**config.mk**
```make
export PLATFORM = asap7
export DESIGN_NAME = branch_resolve_controller
export DESIGN_NICKNAME = d
export VERILOG_FILES = /design/src/rtl/branch_resolve_controller.sv
export SDC_FILE = /design/constraint.sdc
export NUM_CORES = 1
export LEC_CHECK = 0
export CELL_PAD_IN_SITES_DETAIL_PLACEMENT = 1
export CELL_PAD_IN_SITES_GLOBAL_PLACEMENT = 1
export CORE_MARGIN = 1.5
export CORE_UTILIZATION = 43
export CORNER = TC
export DETAILED_ROUTE_END_ITERATION = 8
export DONT_BUFFER_PORTS = 1
export GPL_TIMING_DRIVEN = 0
export HOLD_SLACK_MARGIN = 6.0
export PLACE_DENSITY = 0.79
export SETUP_SLACK_MARGIN = 40.0
export SLEW_MARGIN = 15
export SYNTH_ARGS = -nofsm -noshare
export SYNTH_HDL_FRONTEND = slang
export SYNTH_SLANG_ARGS = --single-unit
export TNS_END_PERCENT = 50
```
**constraint.sdc**
```tcl
# times in ps, capacitances in fF
create_clock -name clk -period 570 [get_ports clk]
set_input_delay 171 -clock clk [delete_from_list [all_inputs] [get_ports clk]]
set_output_delay 171 -clock clk [all_outputs]
set_load 2 [all_outputs]
```
**src/rtl/branch_resolve_controller.sv**
```systemverilog
`default_nettype none
// ============================================================================
//  Module      : branch_resolve_controller
//  Description : ID-stage branch resolution with hazard stalls, comparator
//                operand forwarding and saturating statistics counters.
//  Revision    : 1.0 - initial release
// ============================================================================
module branch_resolve_controller #(
    parameter int CNT_WIDTH = 16
) (
    input  logic                 clk,
    input  logic                 reset,
    input  logic                 BranchEQ_ID,
    input  logic                 BranchNE_ID,
    input  logic [4:0]           Rs_ID,
    input  logic [4:0]           Rt_ID,
    input  logic                 RegWrite_EX,
    input  logic                 MemRead_EX,
    input  logic [4:0]           WriteReg_EX,
    input  logic                 RegWrite_MEM,
    input  logic                 MemRead_MEM,
    input  logic [4:0]           WriteReg_MEM,
    input  logic                 Zero,
    output logic                 Stall,
    output logic                 ForwardA_ID,
    output logic                 ForwardB_ID,
    output logic                 PCSrc,
    output logic                 Flush_IF,
    output logic [CNT_WIDTH-1:0] BranchCnt,
    output logic [CNT_WIDTH-1:0] TakenCnt,
    output logic [CNT_WIDTH-1:0] StallCnt
);

    localparam logic [CNT_WIDTH-1:0] c_CNT_MAX = '1;

    typedef enum logic [0:0] {
        IDLE  = 1'b0,
        STALL = 1'b1
    } state_t;

    state_t r_state, w_stateNext;
    logic [1:0] r_cnt, w_cntNext;
    logic [CNT_WIDTH-1:0] r_branchCnt, r_takenCnt, r_stallCnt;

    logic w_branch, w_taken;
    logic w_exMatch, w_memMatch;
    logic [1:0] w_need;
    logic w_stall, w_resolve;

    assign w_branch = BranchEQ_ID | BranchNE_ID;
    assign w_taken  = (BranchEQ_ID & Zero) | (BranchNE_ID & ~Zero);

    // Register $0 is never a real producer, so it can never create a hazard.
    assign w_exMatch  = RegWrite_EX && (WriteReg_EX != 5'd0) &&
                        ((WriteReg_EX == Rs_ID) || (WriteReg_EX == Rt_ID));
    assign w_memMatch = RegWrite_MEM && (WriteReg_MEM != 5'd0) &&
                        ((WriteReg_MEM == Rs_ID) || (WriteReg_MEM == Rt_ID));

    always_comb begin
        w_need = 2'd0;
        if (MemRead_EX && w_exMatch)
            w_need = 2'd2;
        else if (w_exMatch || (MemRead_MEM && w_memMatch))
            w_need = 2'd1;
    end

    always_comb begin
        w_stateNext = r_state;
        w_cntNext   = r_cnt;
        w_stall     = 1'b0;
        w_resolve   = 1'b0;
        case (r_state)
            IDLE: begin
                if (w_branch) begin
                    if (w_need == 2'd0) begin
                        w_resolve = 1'b1;
                    end else begin
                        w_stall     = 1'b1;
                        w_cntNext   = w_need - 2'd1;
                        w_stateNext = STALL;
                    end
                end
            end
            STALL: begin
                if (r_cnt != 2'd0) begin
                    w_stall   = 1'b1;
                    w_cntNext = r_cnt - 2'd1;
                end else begin
                    w_resolve   = 1'b1;
                    w_stateNext = IDLE;
                end
            end
        endcase
    end

    always_ff @(posedge clk or negedge reset) begin
        if (!reset) begin
            r_state <= IDLE;
            r_cnt   <= 2'd0;
        end else begin
            r_state <= w_stateNext;
            r_cnt   <= w_cntNext;
        end
    end

    always_ff @(posedge clk or negedge reset) begin
        if (!reset) begin
            r_branchCnt <= '0;
            r_takenCnt  <= '0;
            r_stallCnt  <= '0;
        end else begin
            if (w_resolve && (r_branchCnt != c_CNT_MAX))
                r_branchCnt <= r_branchCnt + 1'b1;
            if (w_resolve && w_taken && (r_takenCnt != c_CNT_MAX))
                r_takenCnt <= r_takenCnt + 1'b1;
            if (w_stall && (r_stallCnt != c_CNT_MAX))
                r_stallCnt <= r_stallCnt + 1'b1;
        end
    end

    // Control outputs are gated so nothing escapes while reset is held low.
    assign Stall    = w_stall & reset;
    assign PCSrc    = w_resolve & w_taken & reset;
    assign Flush_IF = w_resolve & w_taken & reset;

    assign ForwardA_ID = RegWrite_MEM & ~MemRead_MEM &
                         (WriteReg_MEM == Rs_ID) & (Rs_ID != 5'd0);
    assign ForwardB_ID = RegWrite_MEM & ~MemRead_MEM &
                         (WriteReg_MEM == Rt_ID) & (Rt_ID != 5'd0);

    assign BranchCnt = r_branchCnt;
    assign TakenCnt  = r_takenCnt;
    assign StallCnt  = r_stallCnt;

endmodule
`default_nettype wire
```
==> impl_results.md, run 1 <==
* Finished Layout Cells at ~430
* Die ar. at 170 sq um
* ANT nets after route at 0
* Fin. max-slew vios at 0
* Most frequent cell after synthesis: INVx1
* RSZ-0062 raised after global routing: true
* Element type at the critical path end: output port
* Worst min path class: reg -> reg
* Part of the power in combinational logic at 39.0%
* Sequential power share at 48.5%
* Worst r2r path cells at 8
* Port Buffer Count at 0
* Area Overhead vs Synth at 13.2%
* Total clock sinks at just over 50
* Seq cells post-synth at 51
* Status: finished, final reports clean
* Chip width at ~13 microns
* Seq. cell area at between 15 and 20 sq um
* Clk buf depth at 2
* Hpwl dp at roughly 700 microns
* Cts hold-fix bufs at 0
* DR iter-0 viols at 57
* Grt total ovfl at 0
* Hold path depth at 1
* DRC at 0
* Die Ht at 13.1 microns
* Worst-Skew Late Latency at between 50 and 60 ps
* Maximum VDD drop at approximately 2.7 mV
* NetSw at about 140 uW
* Post-synthesis cell count at 290
* Distinct cells, synth at 27
* Detailed-router iteration count before antenna repair at 2
* Starting density of the core at between 40% and 50%
* Top cells by count, synth: 58 x INVx1, 51 x DFFASRHQNx1, 39 x XNOR2x2
* Post-Route WL at 882 microns
* Core Region at around 97 sq um
* WP data required at about 400 ps
* Slew @ Worst Pin at between 60 and 70 ps
* Vias at 2767
* Global-route wire length before repair at between 1 and 1.5 mm
* Fin. Hold Viols at 0
* Setup Crit Path Kind: in -> out
* Clk slew on worst S/H paths at 44 ps
* Max FO, Critical Path at 3
* CTS tree: done
* H-tree depth at 2
* Nets at 385
* Cts bufs inserted at 5
* YS warnings at 1
* Final setup violating endpoints at 0
* Layout Skew at around 7.4 ps
* GRT Total Usage at under 10%
* Gp weighted congestion at approximately 0.53
* Mapped cell area at ~43 sq um
* Achievable Freq at approximately 1.9 GHz
* LEAKAGE at 0.0335 uW
* Startpoint types: input pin
* Sequential area share after synthesis at roughly 44%
* Pwr/cell area at between 7000 and 8000 nW/um^2
* I/O Pins at 82
* Final period util at between 90% and 100%
* Largest net degree at the start of global routing at 54
* Async SR Flop Fraction at 100%
* Post-synth top area cell: DFFASRHQNx1
* Routed wire length per instance at 2.06 microns
* Number of diodes at 0
* Avg Vias per Cell at roughly 6.5
* Syn Area/Cell at approximately 0.15 sq um
* Synth top area cells: DFFASRHQNx1 44%, XNOR2x2 14%, INVx1 5.8%, XOR2x2 3.7%, XNOR2x1 3.6%
* Row cnt at 36
* Max-slew headroom at 80.3%
* Clock share of power at roughly an eighth
* Max-cap viol count at 0
* Layout Utilization at about half
* Tmin final at between 500 and 600 ps
* Number of global-route vias before repair at 2794
* Post-synth top area share at around 44%
* Switching Share at 39.9%
* Fill cell count at approximately 660
* Ys flop type: DFFASRHQNx1
* Area of the multi-input gates at about 21 sq um
* Critical Path AT at approximately 360 ps
* Share of cells above drive strength 1 at between 20% and 30%
* Post-Place Cells at around 400
* Internal power at 214 uW
* CTS root buffer: BUFx2
* Setup Total Neg Slack at 0 ps
-- metal layers --
layer	track usage (%)	wire (microns)	up-vias
M7	0	0	-
M6	0	0	0
M5	1.78	52	0
M4	3.34	88	58
M3	13.9	443	152
M2	11.9	296	1544
M1	-	-	1013
-- timing repair --
action / in CTS / in global routing
setup buffers: 3 / 6
setup endpoints to repair: 1 / 2
hold endpoints to repair: 0 / 0
pin swaps: 3 / 3
gates resized for setup: 2 / 0
-- critical path, stage by stage --
cell and delay (ps):
XOR2x2 24, OR5x1 47, AO21x2 27, AO32x1 35, AND3x4 29, BUFx3 20
-- path summary, 6_finish.rpt --
check | start | endpoint | slack [ps]
setup / recovery | Rt_ID[1] | PCSrc | 44
hold reg to reg | BranchCnt[15]$_DFFE_PN0P_ | BranchCnt[14]$_DFFE_PN0P_ | 58
min in group asynchronous | reset | TakenCnt[13]$_DFFE_PN0P_ | 82
max in group asynchronous | reset | BranchCnt[8]$_DFFE_PN0P_ | 462
hold / removal | BranchCnt[15]$_DFFE_PN0P_ | BranchCnt[14]$_DFFE_PN0P_ | 58
setup reg to reg | StallCnt[1]$_DFFE_PN0P_ | StallCnt[6]$_DFFE_PN0P_ | 156
-- layout by cell type, fill, tap and decap left out, types with 11 or more instances in the layout --
| cell | count |
|---|---|
| OR4x1 | 12 |
| AND2x2 | 15 |
| INVx1 | 58 |
| BUFx3 | 11 |
| DFFASRHQNx1 | 51 |
| OR5x1 | 11 |
| AND3x1 | 12 |
| TIEHIx1 | 51 |
| OR3x1 | 15 |
| XNOR2x2 | 39 |
-- final cells by class --
cell class                 instances  area share [%]
multi-input combinational        177            43.6
sequential                        51            39.3
inverter                          58            5.16
tie                               51            4.53
tap                               72            4.27
timing repair buffer               9            1.60
clock buffer                       5           0.741
buffer                             3           0.504
clock inverter                     2           0.326
-- state kept, by name, indices dropped and copies added (netlist names) --
signal     count
r_cnt          2
StallCnt      16
BranchCnt     16
TakenCnt      16
r_state        1
-- power by group through the flow --
stage,clock network [uW],registers [uW],logic [uW]
2_1_floorplan,0,172,124
3_3_place_gp,0,176,135
3_5_place_dp,0,177,138
4_1_cts,45.7,174,139
5_1_grt,48.7,177,147
6_report,44.4,173,139
-- through the flow --
stage,hold WS (ps),cell area (sq um),power (uW),setup WS (ps)
2_1_floorplan,56.8,45.7,296,43.2
3_3_place_gp,59.9,47.8,311,32.3
3_5_place_dp,60.6,47.8,315,32.2
4_1_cts,56.9,48.7,359,40.3
5_1_grt,59.9,49.2,372,38.8
6_report,58.1,49.2,357,43.7
-- logic make-up (layout without fill, tap and decap cells) --
kind of cell	after synthesis	after routing	share of synthesized area [%]
other	1	51	0.101
buffers and inverters	61	77	6.37
DFF	51	51	44.5
xor gates and xnor gates	58	58	21.7
and+or+nand+nor	99	99	21.7
AOI/OAI and AO/OA	20	20	5.60
Note: power is estimated with default switching activity, not from simulation.
==> run 2, diff against run 1 <==
--- a/config.mk
+++ b/config.mk
@@ -6,4 +6,5 @@
 export NUM_CORES = 1
 export LEC_CHECK = 0
+export ABC_AREA = 1
 export CELL_PAD_IN_SITES_DETAIL_PLACEMENT = 1
 export CELL_PAD_IN_SITES_GLOBAL_PLACEMENT = 1
@@ -13,5 +14,4 @@
 export DETAILED_ROUTE_END_ITERATION = 8
 export DONT_BUFFER_PORTS = 1
-export GPL_TIMING_DRIVEN = 0
 export HOLD_SLACK_MARGIN = 6.0
 export PLACE_DENSITY = 0.79
==> constraint.sdc (replaced) <==
# times in ps, capacitances in fF
create_clock -name clk -period 570 [get_ports clk]
set_input_delay 114 -clock clk [delete_from_list [all_inputs] [get_ports clk]]
set_output_delay 114 -clock clk [all_outputs]
set_load 2 [all_outputs]
==> impl_results.md, run 2 <==
* Max FO, Critical Path at 4 (+1)
* Avg Vias per Cell at 6.39 (-1.1%)
* Final setup violating endpoints at 0 (unchanged)
* Max-slew headroom at 44.1% (-36 points)
* ANT nets after route at 0 (unchanged)
* Port Buffer Count at 0 (unchanged)
* Commonest cells after routing, fill and taps aside: 68 x OAI21x1, 53 x INVx1, 52 x XOR2x2
* Post-layout total power at 363 uW (+1.9%)
* Critical Path, Cell by Cell: INVx1 > NAND2x1 > NOR2x2 > INVx1 > AOI21x1 > AND2x2
* Max-cap viol count at 0 (unchanged)
* Chip width at 15.0 microns (+15%)
* Detailed-router iteration count before antenna repair at 2 (unchanged)
* Achievable Freq at 2.39 GHz (+26%)
* Die ar. at 226 sq um (+33%)
* Layout Skew at 5.30 ps (-2.09 ps)
* Min Hold Slack at 22.4 ps (-35.7 ps)
* Peak per-stage delay on the critical path at 77 ps (+30 ps)
* Crit. Startpoint: r_state$_DFF_PN0_
* Slew @ Worst Pin at 179 ps (+116 ps)
* Post-synth top area cell: DFFASRHQNx1
* Vias at 3657 (+32%)
* Largest net degree at the start of global routing at 54 (unchanged)
* Worst-Skew Late Latency at 62 ps (+3 ps)
* Pwr/cell area at 5460 nW/um^2 (-25%)
* Number of diodes at 0 (unchanged)
* GRT Total Usage at 6.43% (+0.056 points)
* Fin. Hold Viols at 0 (unchanged)
* Grt total ovfl at 0 (unchanged)
* Final period util at 73.4% (-19 points)
* Area Overhead vs Synth at 6.88%
* Cts bufs inserted at 5 (unchanged)
* CTS tree: done
* Area of placed instances at 65.7 sq um (+38%)
* Starting density of the core at 43.7% (-1.0 points)
* LEAKAGE at 0.0469 uW (+40%)
* Worst min path class: in -> async
* Finished layout cell area at 66.6 sq um (+35%)
* PostCTS Resize Cnt at 0 (-2)
* Hpwl dp at 909 microns (+29%)
* Row cnt at 44 (+22%)
* DR iter-0 viols at 70 (+23%)
* Syn Area/Cell at 0.143 sq um (-4.9%)
* Share of cells above drive strength 1 at 27.1% (+0.10 points)
* Ys flop type: DFFASRHQNx1
* YS warnings at 1 (unchanged)
* Maximum VDD drop at 1.33 mV (-51%)
* Global-route wire length before repair at 1.88 mm (+35%)
* Element type at the critical path end: output port
* Reg2reg start: BranchCnt[1]$_DFFE_PN0P_
* Tmin final at 419 ps (-108 ps)
* Synth top area cells: DFFASRHQNx1 31%, XOR2x2 13%, OAI21x1 13%, NAND2x1 5.9%, NAND2x2 5.9%
* Fin. max-slew vios at 0 (unchanged)
* I/O Pins at 82 (unchanged)
* Crit path max-delay cell type: DFFASRHQNx1
* DRC at 0 (unchanged)
* Setup Fix Bufs, Post-CTS at 0 (-3)
* Die Ht at 15.0 microns (+15%)
* Nets at 512 (+33%)
* Total clock sinks at 51 (unchanged)
* H-tree depth at 2 (unchanged)
* Most frequent cell after synthesis: OAI21x1
* Cts hold-fix bufs at 0 (unchanged)
* Mapped cell area at 62.3 sq um (+43%)
* Clk slew on worst S/H paths at 33 ps (-12 ps)
* Setup Total Neg Slack at 0 ps (unchanged)
* Sequential area share after synthesis at 31.0% (-13 points)
* Post-Route WL at 1.16 mm (+32%)
* Number of global-route vias before repair at 3816 (+37%)
* Crit-path most repeated cell: INVx1
* Status: finished, final reports clean
* Routed wire length per instance at 2.03 microns (-1.5%)
* Core Region at 142 sq um (+47%)
* Async SR Flop Fraction at 100% (unchanged)
* Clk buf depth at 2 (unchanged)
* Distinct cells, synth at 32 (+19%)
* Post-synthesis cell count at 437 (+51%)
* Seq cells post-synth at 51 (unchanged)
* CTS root buffer: BUFx4
* WP data required at 456 ps (+57 ps)
* Most common cell after layout, fill and taps aside: OAI21x1
* Startpoint types: register
* Top cells by count, synth: 68 x OAI21x1, 53 x INVx1, 52 x XOR2x2
* RSZ-0062 raised after global routing: false
* Setup Crit Path Kind: reg -> out
* Gp weighted congestion at 0.534 (+1.6%)
* Fill cell count at 919 (+39%)
* Post-synth top area share at 31.0% (-13 points)
* Critical Path AT at 305 ps (-51 ps)
-- run 2: changes by cell type after synthesis, moves of 12 or more --
cell and change:
XOR2x2 +42, NAND2x1 +39, NAND3x1 +21, OAI21x1 +62
NOR2x1 +22, XNOR2x2 -34, OR4x1 -12, NAND2x2 +25
-- run 2: worst paths after layout --
kind	cells past startpoint	slack (ps)	to
min in group clk	1	55	TakenCnt[15]$_DFFE_PN0P_
worst min register to register	1	55	TakenCnt[15]$_DFFE_PN0P_
worst min-delay path	0	22	BranchCnt[11]$_DFFE_PN0P_
worst max-delay path	6	151	PCSrc
worst max register to register	9	160	BranchCnt[0]$_DFFE_PN0P_
max in group asynchronous	0	528	r_state$_DFF_PN0_
-- run 2: cells by family (layout without fill, tap and decap cells) --
logic type                Yosys count  in the layout  share of synthesized area [%]
buffers and inverters              79             76                           7.54
AOI/OAI and AO/OA                  78             78                           14.4
and+or+nand+nor                   164            164                           30.3
DFF                                51             51                           31.0
xor gates and xnor gates           64             64                           16.6
other                               1             51                         0.0702
-- run 2: layout make-up --
cell class	instances	area, sq um	area share, %
Clock buffer	6	0.685	1.03
Clock inverter	2	0.190	0.285
Inverter	67	3.27	4.91
Multi-Input combinational cell	306	38.2	57.4
Sequential cell	51	19.3	29.0
Tap cell	88	2.57	3.85
Tie cell	51	2.23	3.35
Timing Repair Buffer	1	0.0875	0.131
-- run 2: report_power, final --
part           internal, uW  total (uW)  switching [uW]
logic                  63.7         184             120
registers              97.4         117            19.7
clock network          23.9        62.4            38.5
-- run 2: critical path, delay by kind of cell (launching register included) --
kind            cells  cell delay [ps]
buf+inv             2               53
simple gates        3               92
compound gates      1               20
flops               1               77
-- run 2: per-layer routing --
layer	global-route usage [%]	routed length [microns]	share of wire, %	vias up
M1	-	-	-	1390
M2	12.1	399	34	2058
M3	13.7	588	51	160
M4	3.60	127	11	49
M5	1.80	45	3.9	0
M6	0	0	0	0
M7	0	0	0	-
-- run 2: per-stage QoR --
stage	util, %	setup slack [ps]	instances
5_1_grt	46.7	138	572
2_1_floorplan	-	103	487
3_5_place_dp	46.1	126	564
3_3_place_gp	46.1	131	564
6_report	46.7	151	572
4_1_cts	46.7	148	572
==> run 3, diff against run 2 <==
Settings changed: ABC_AREA 1 to 0.
Clock period 570 ps to 386 ps, I/O delays scaled along.
==> impl_results.md, run 3 (synthesis gave the netlist of run 1 again) <==
* Beginning of the worst hold path: StallCnt[15]$_DFFE_PN0P_
* Core Region at 97.1 sq um (-32%)
* Share of cells above drive strength 1 at 28.2% (+1.2 points)
* Global-route wire length before repair at 1.44 mm (-23%)
* Reg-to-reg endpoint: TakenCnt[13]$_DFFE_PN0P_
* Maximum VDD drop at 4.41 mV (+230%)
* I/O Pins at 82 (unchanged)
* Final setup violating endpoints at 0 (unchanged)
* Layout Utilization at 51.7% (+5.0 points)
* Number of diodes at 0 (unchanged)
* Most common cell after layout, fill and taps aside: INVx1
* Hold path depth at 1
* Commonest cells after routing, fill and taps aside: 58 x INVx1, 51 x DFFASRHQNx1, 51 x TIEHIx1
* Post-layout total power at 556 uW (+53%)
* Largest net degree at the start of global routing at 52 (-3.7%)
* Fin. max-slew vios at 0 (unchanged)
* Cts bufs inserted at 5 (unchanged)
* Area Overhead vs Synth at 15.6%
* Post-Place Cells at 419 (-26%)
* Nets at 393 (-23%)
* Pwr/cell area at 11100 nW/um^2 (+100%)
* Hpwl dp at 710 microns (-22%)
* Finished Layout Cells at 437 (-24%)
* Area of placed instances at 48.4 sq um (-26%)
* LEAKAGE at 0.0348 uW (-26%)
* Gp weighted congestion at 0.509 (-4.7%)
* Max FO, Critical Path at 5 (+1)
* Row cnt at 36 (-18%)
* H-tree depth at 2 (unchanged)
* GRT Total Usage at 6.59% (+0.17 points)
* Worst path depth at 7 (+1)
* Starting density of the core at 44.8% (+1.0 points)
* Crit path buffers/inverters at 0 (-2)
* Fin. Hold Viols at 0 (unchanged)
* Crit-path most repeated cell: OR4x1
* Tmin final at 355 ps
* Clk slew on worst S/H paths at 50 ps (+18 ps)
* Die ar. at 170 sq um (-25%)
* WP data required at 429 ps (-27 ps)
* Grt total ovfl at 0 (unchanged)
* R2r setup slk at 31 ps (-129 ps)
* CTS tree: done
* Crit path max-delay cell type: DFFASRHQNx1
* Critical Path, Cell by Cell: OR5x1 > OR4x1 > OR5x1 > OR4x1 > NOR2x1 > OR4x1 > XNOR2x2
* Worst r2r path cells at 7 (-2)
* Worst-Skew Late Latency at 60 ps (-2 ps)
* Reg2reg start: TakenCnt[2]$_DFFE_PN0P_
* Routed wire length per instance at 2.04 microns (+0.57%)
* Critical Path AT at 398 ps (+94 ps)
* Max-slew headroom at 31.1% (-13 points)
* CP top delay family: simple AND/OR/NAND/NOR gates
* CTS root buffer: BUFx2
* Startpoint types: register
* Element type at the critical path end: register
* Vias at 2806 (-23%)
* Setup Crit Path Kind: reg -> reg
* Setup Total Neg Slack at 0 ps (unchanged)
* Clk buf depth at 2 (unchanged)
* Detailed-router iteration count before antenna repair at 2 (unchanged)
* Peak per-stage delay on the critical path at 71 ps (-6 ps)
* Status: finished, final reports clean
* ANT nets after route at 0 (unchanged)
* DR iter-0 viols at 43 (-39%)
* Port Buffer Count at 0 (unchanged)
* Total clock sinks at 51 (unchanged)
* DRC at 0 (unchanged)
* Finished layout cell area at 50.2 sq um (-25%)
* Achievable Freq at 2.81 GHz
* Slew @ Worst Pin at 220 ps (+41.6 ps)
* Number of global-route vias before repair at 2805 (-26%)
* Chip width at 13.1 microns (-13%)
* RSZ-0062 raised after global routing: true
* Final period util at 92.1%
* Avg Vias per Cell at 6.42 (+0.43%)
* WHS Endpoint: StallCnt[15]$_DFFE_PN0P_
* Post-Route WL at 892 microns (-23%)
* Die Ht at 13.1 microns (-13%)
* Max-cap viol count at 0 (unchanged)
* Worst min path class: reg -> reg
* Layout Skew at 7.85 ps (+2.54 ps)
-- run 3: changes by cell type in the layout (fill, tap and decap cells not counted), moves of 10 or more --
cell and change:
NOR2x1 -22, OR3x1 +10, XOR2x2 -42, NAND2x2 -25, XNOR2x2 +34, NAND2x1 -39
BUFx3 +17, OAI21x1 -62, AND4x1 +10, OR4x1 +12, NAND3x1 -21
-- run 3: worst max path at each step --
stage | to | startpoint | slack (ps)
final | TakenCnt[13]$_DFFE_PN0P_ | TakenCnt[2]$_DFFE_PN0P_ | 31
after global routing | TakenCnt[13]$_DFFE_PN0P_ | TakenCnt[2]$_DFFE_PN0P_ | 22
after CTS | TakenCnt[0]$_DFFE_PN0P_ | TakenCnt[4]$_DFFE_PN0P_ | 26
after detailed placement | TakenCnt[0]$_DFFE_PN0P_ | TakenCnt[3]$_DFFE_PN0P_ | 21
after global placement | StallCnt[14]$_DFFE_PN0P_ | Rt_ID[1] | 25
after floorplan | TakenCnt[1]$_DFFE_PN0P_ | TakenCnt[4]$_DFFE_PN0P_ | 16
-- run 3: what timing repair did --
item / 4_1_cts / 5_1_grt
resized for setup: 0 / 1
hold buffers: 1 / 0
setup endpoints to repair: 32 / 18
pin swaps: 6 / 6
endpoints found under the hold margin: 51 / 0
setup buffers: 8 / 1
-- run 3: final cells by class --
class                      count  area [sq um]
timing repair buffer          20          1.79
inverter                      58          2.54
clock inverter                 3         0.481
tie                           51          2.23
multi-input combinational    177          21.4
clock buffer                   5         0.365
fill                         653          46.9
tap                           72          2.10
sequential                    51          19.3
-- run 3: report_power, final --
part	switching [uW]	internal [uW]	leakage (uW)
registers	44.1	201	0.00891
clock network	54.4	17.9	0.000662
logic	123	115	0.0252
total	222	334	0.0348
-- run 3: per-layer routing --
| metal | global-route usage [%] | vias to the layer above | wire [microns] |
|---|---|---|---|
| M3 | 14.2 | 145 | 459 |
| M1 | - | 1029 | - |
| M2 | 12.4 | 1571 | 289 |
| M7 | 0 | - | 0 |
| M5 | 1.85 | 0 | 51 |
| M4 | 3.65 | 61 | 92 |
| M6 | 0 | 0 | 0 |
-- run 3: stage by stage --
step	setup slack, ps	hold slack, ps
floorplan	15.7	56.0
global placement	24.8	58.4
detailed placement	21.1	58.1
CTS	26.4	56.2
global route	22.5	56.4
finish	30.6	57.8
-- run 3: worst register-to-register path: cells and delay by family (launching register included) --
family | cells | stage delay (ps)
XOR/XNOR | 1 | 24
flip-flops | 1 | 71
AND/OR/NAND/NOR | 6 | 245
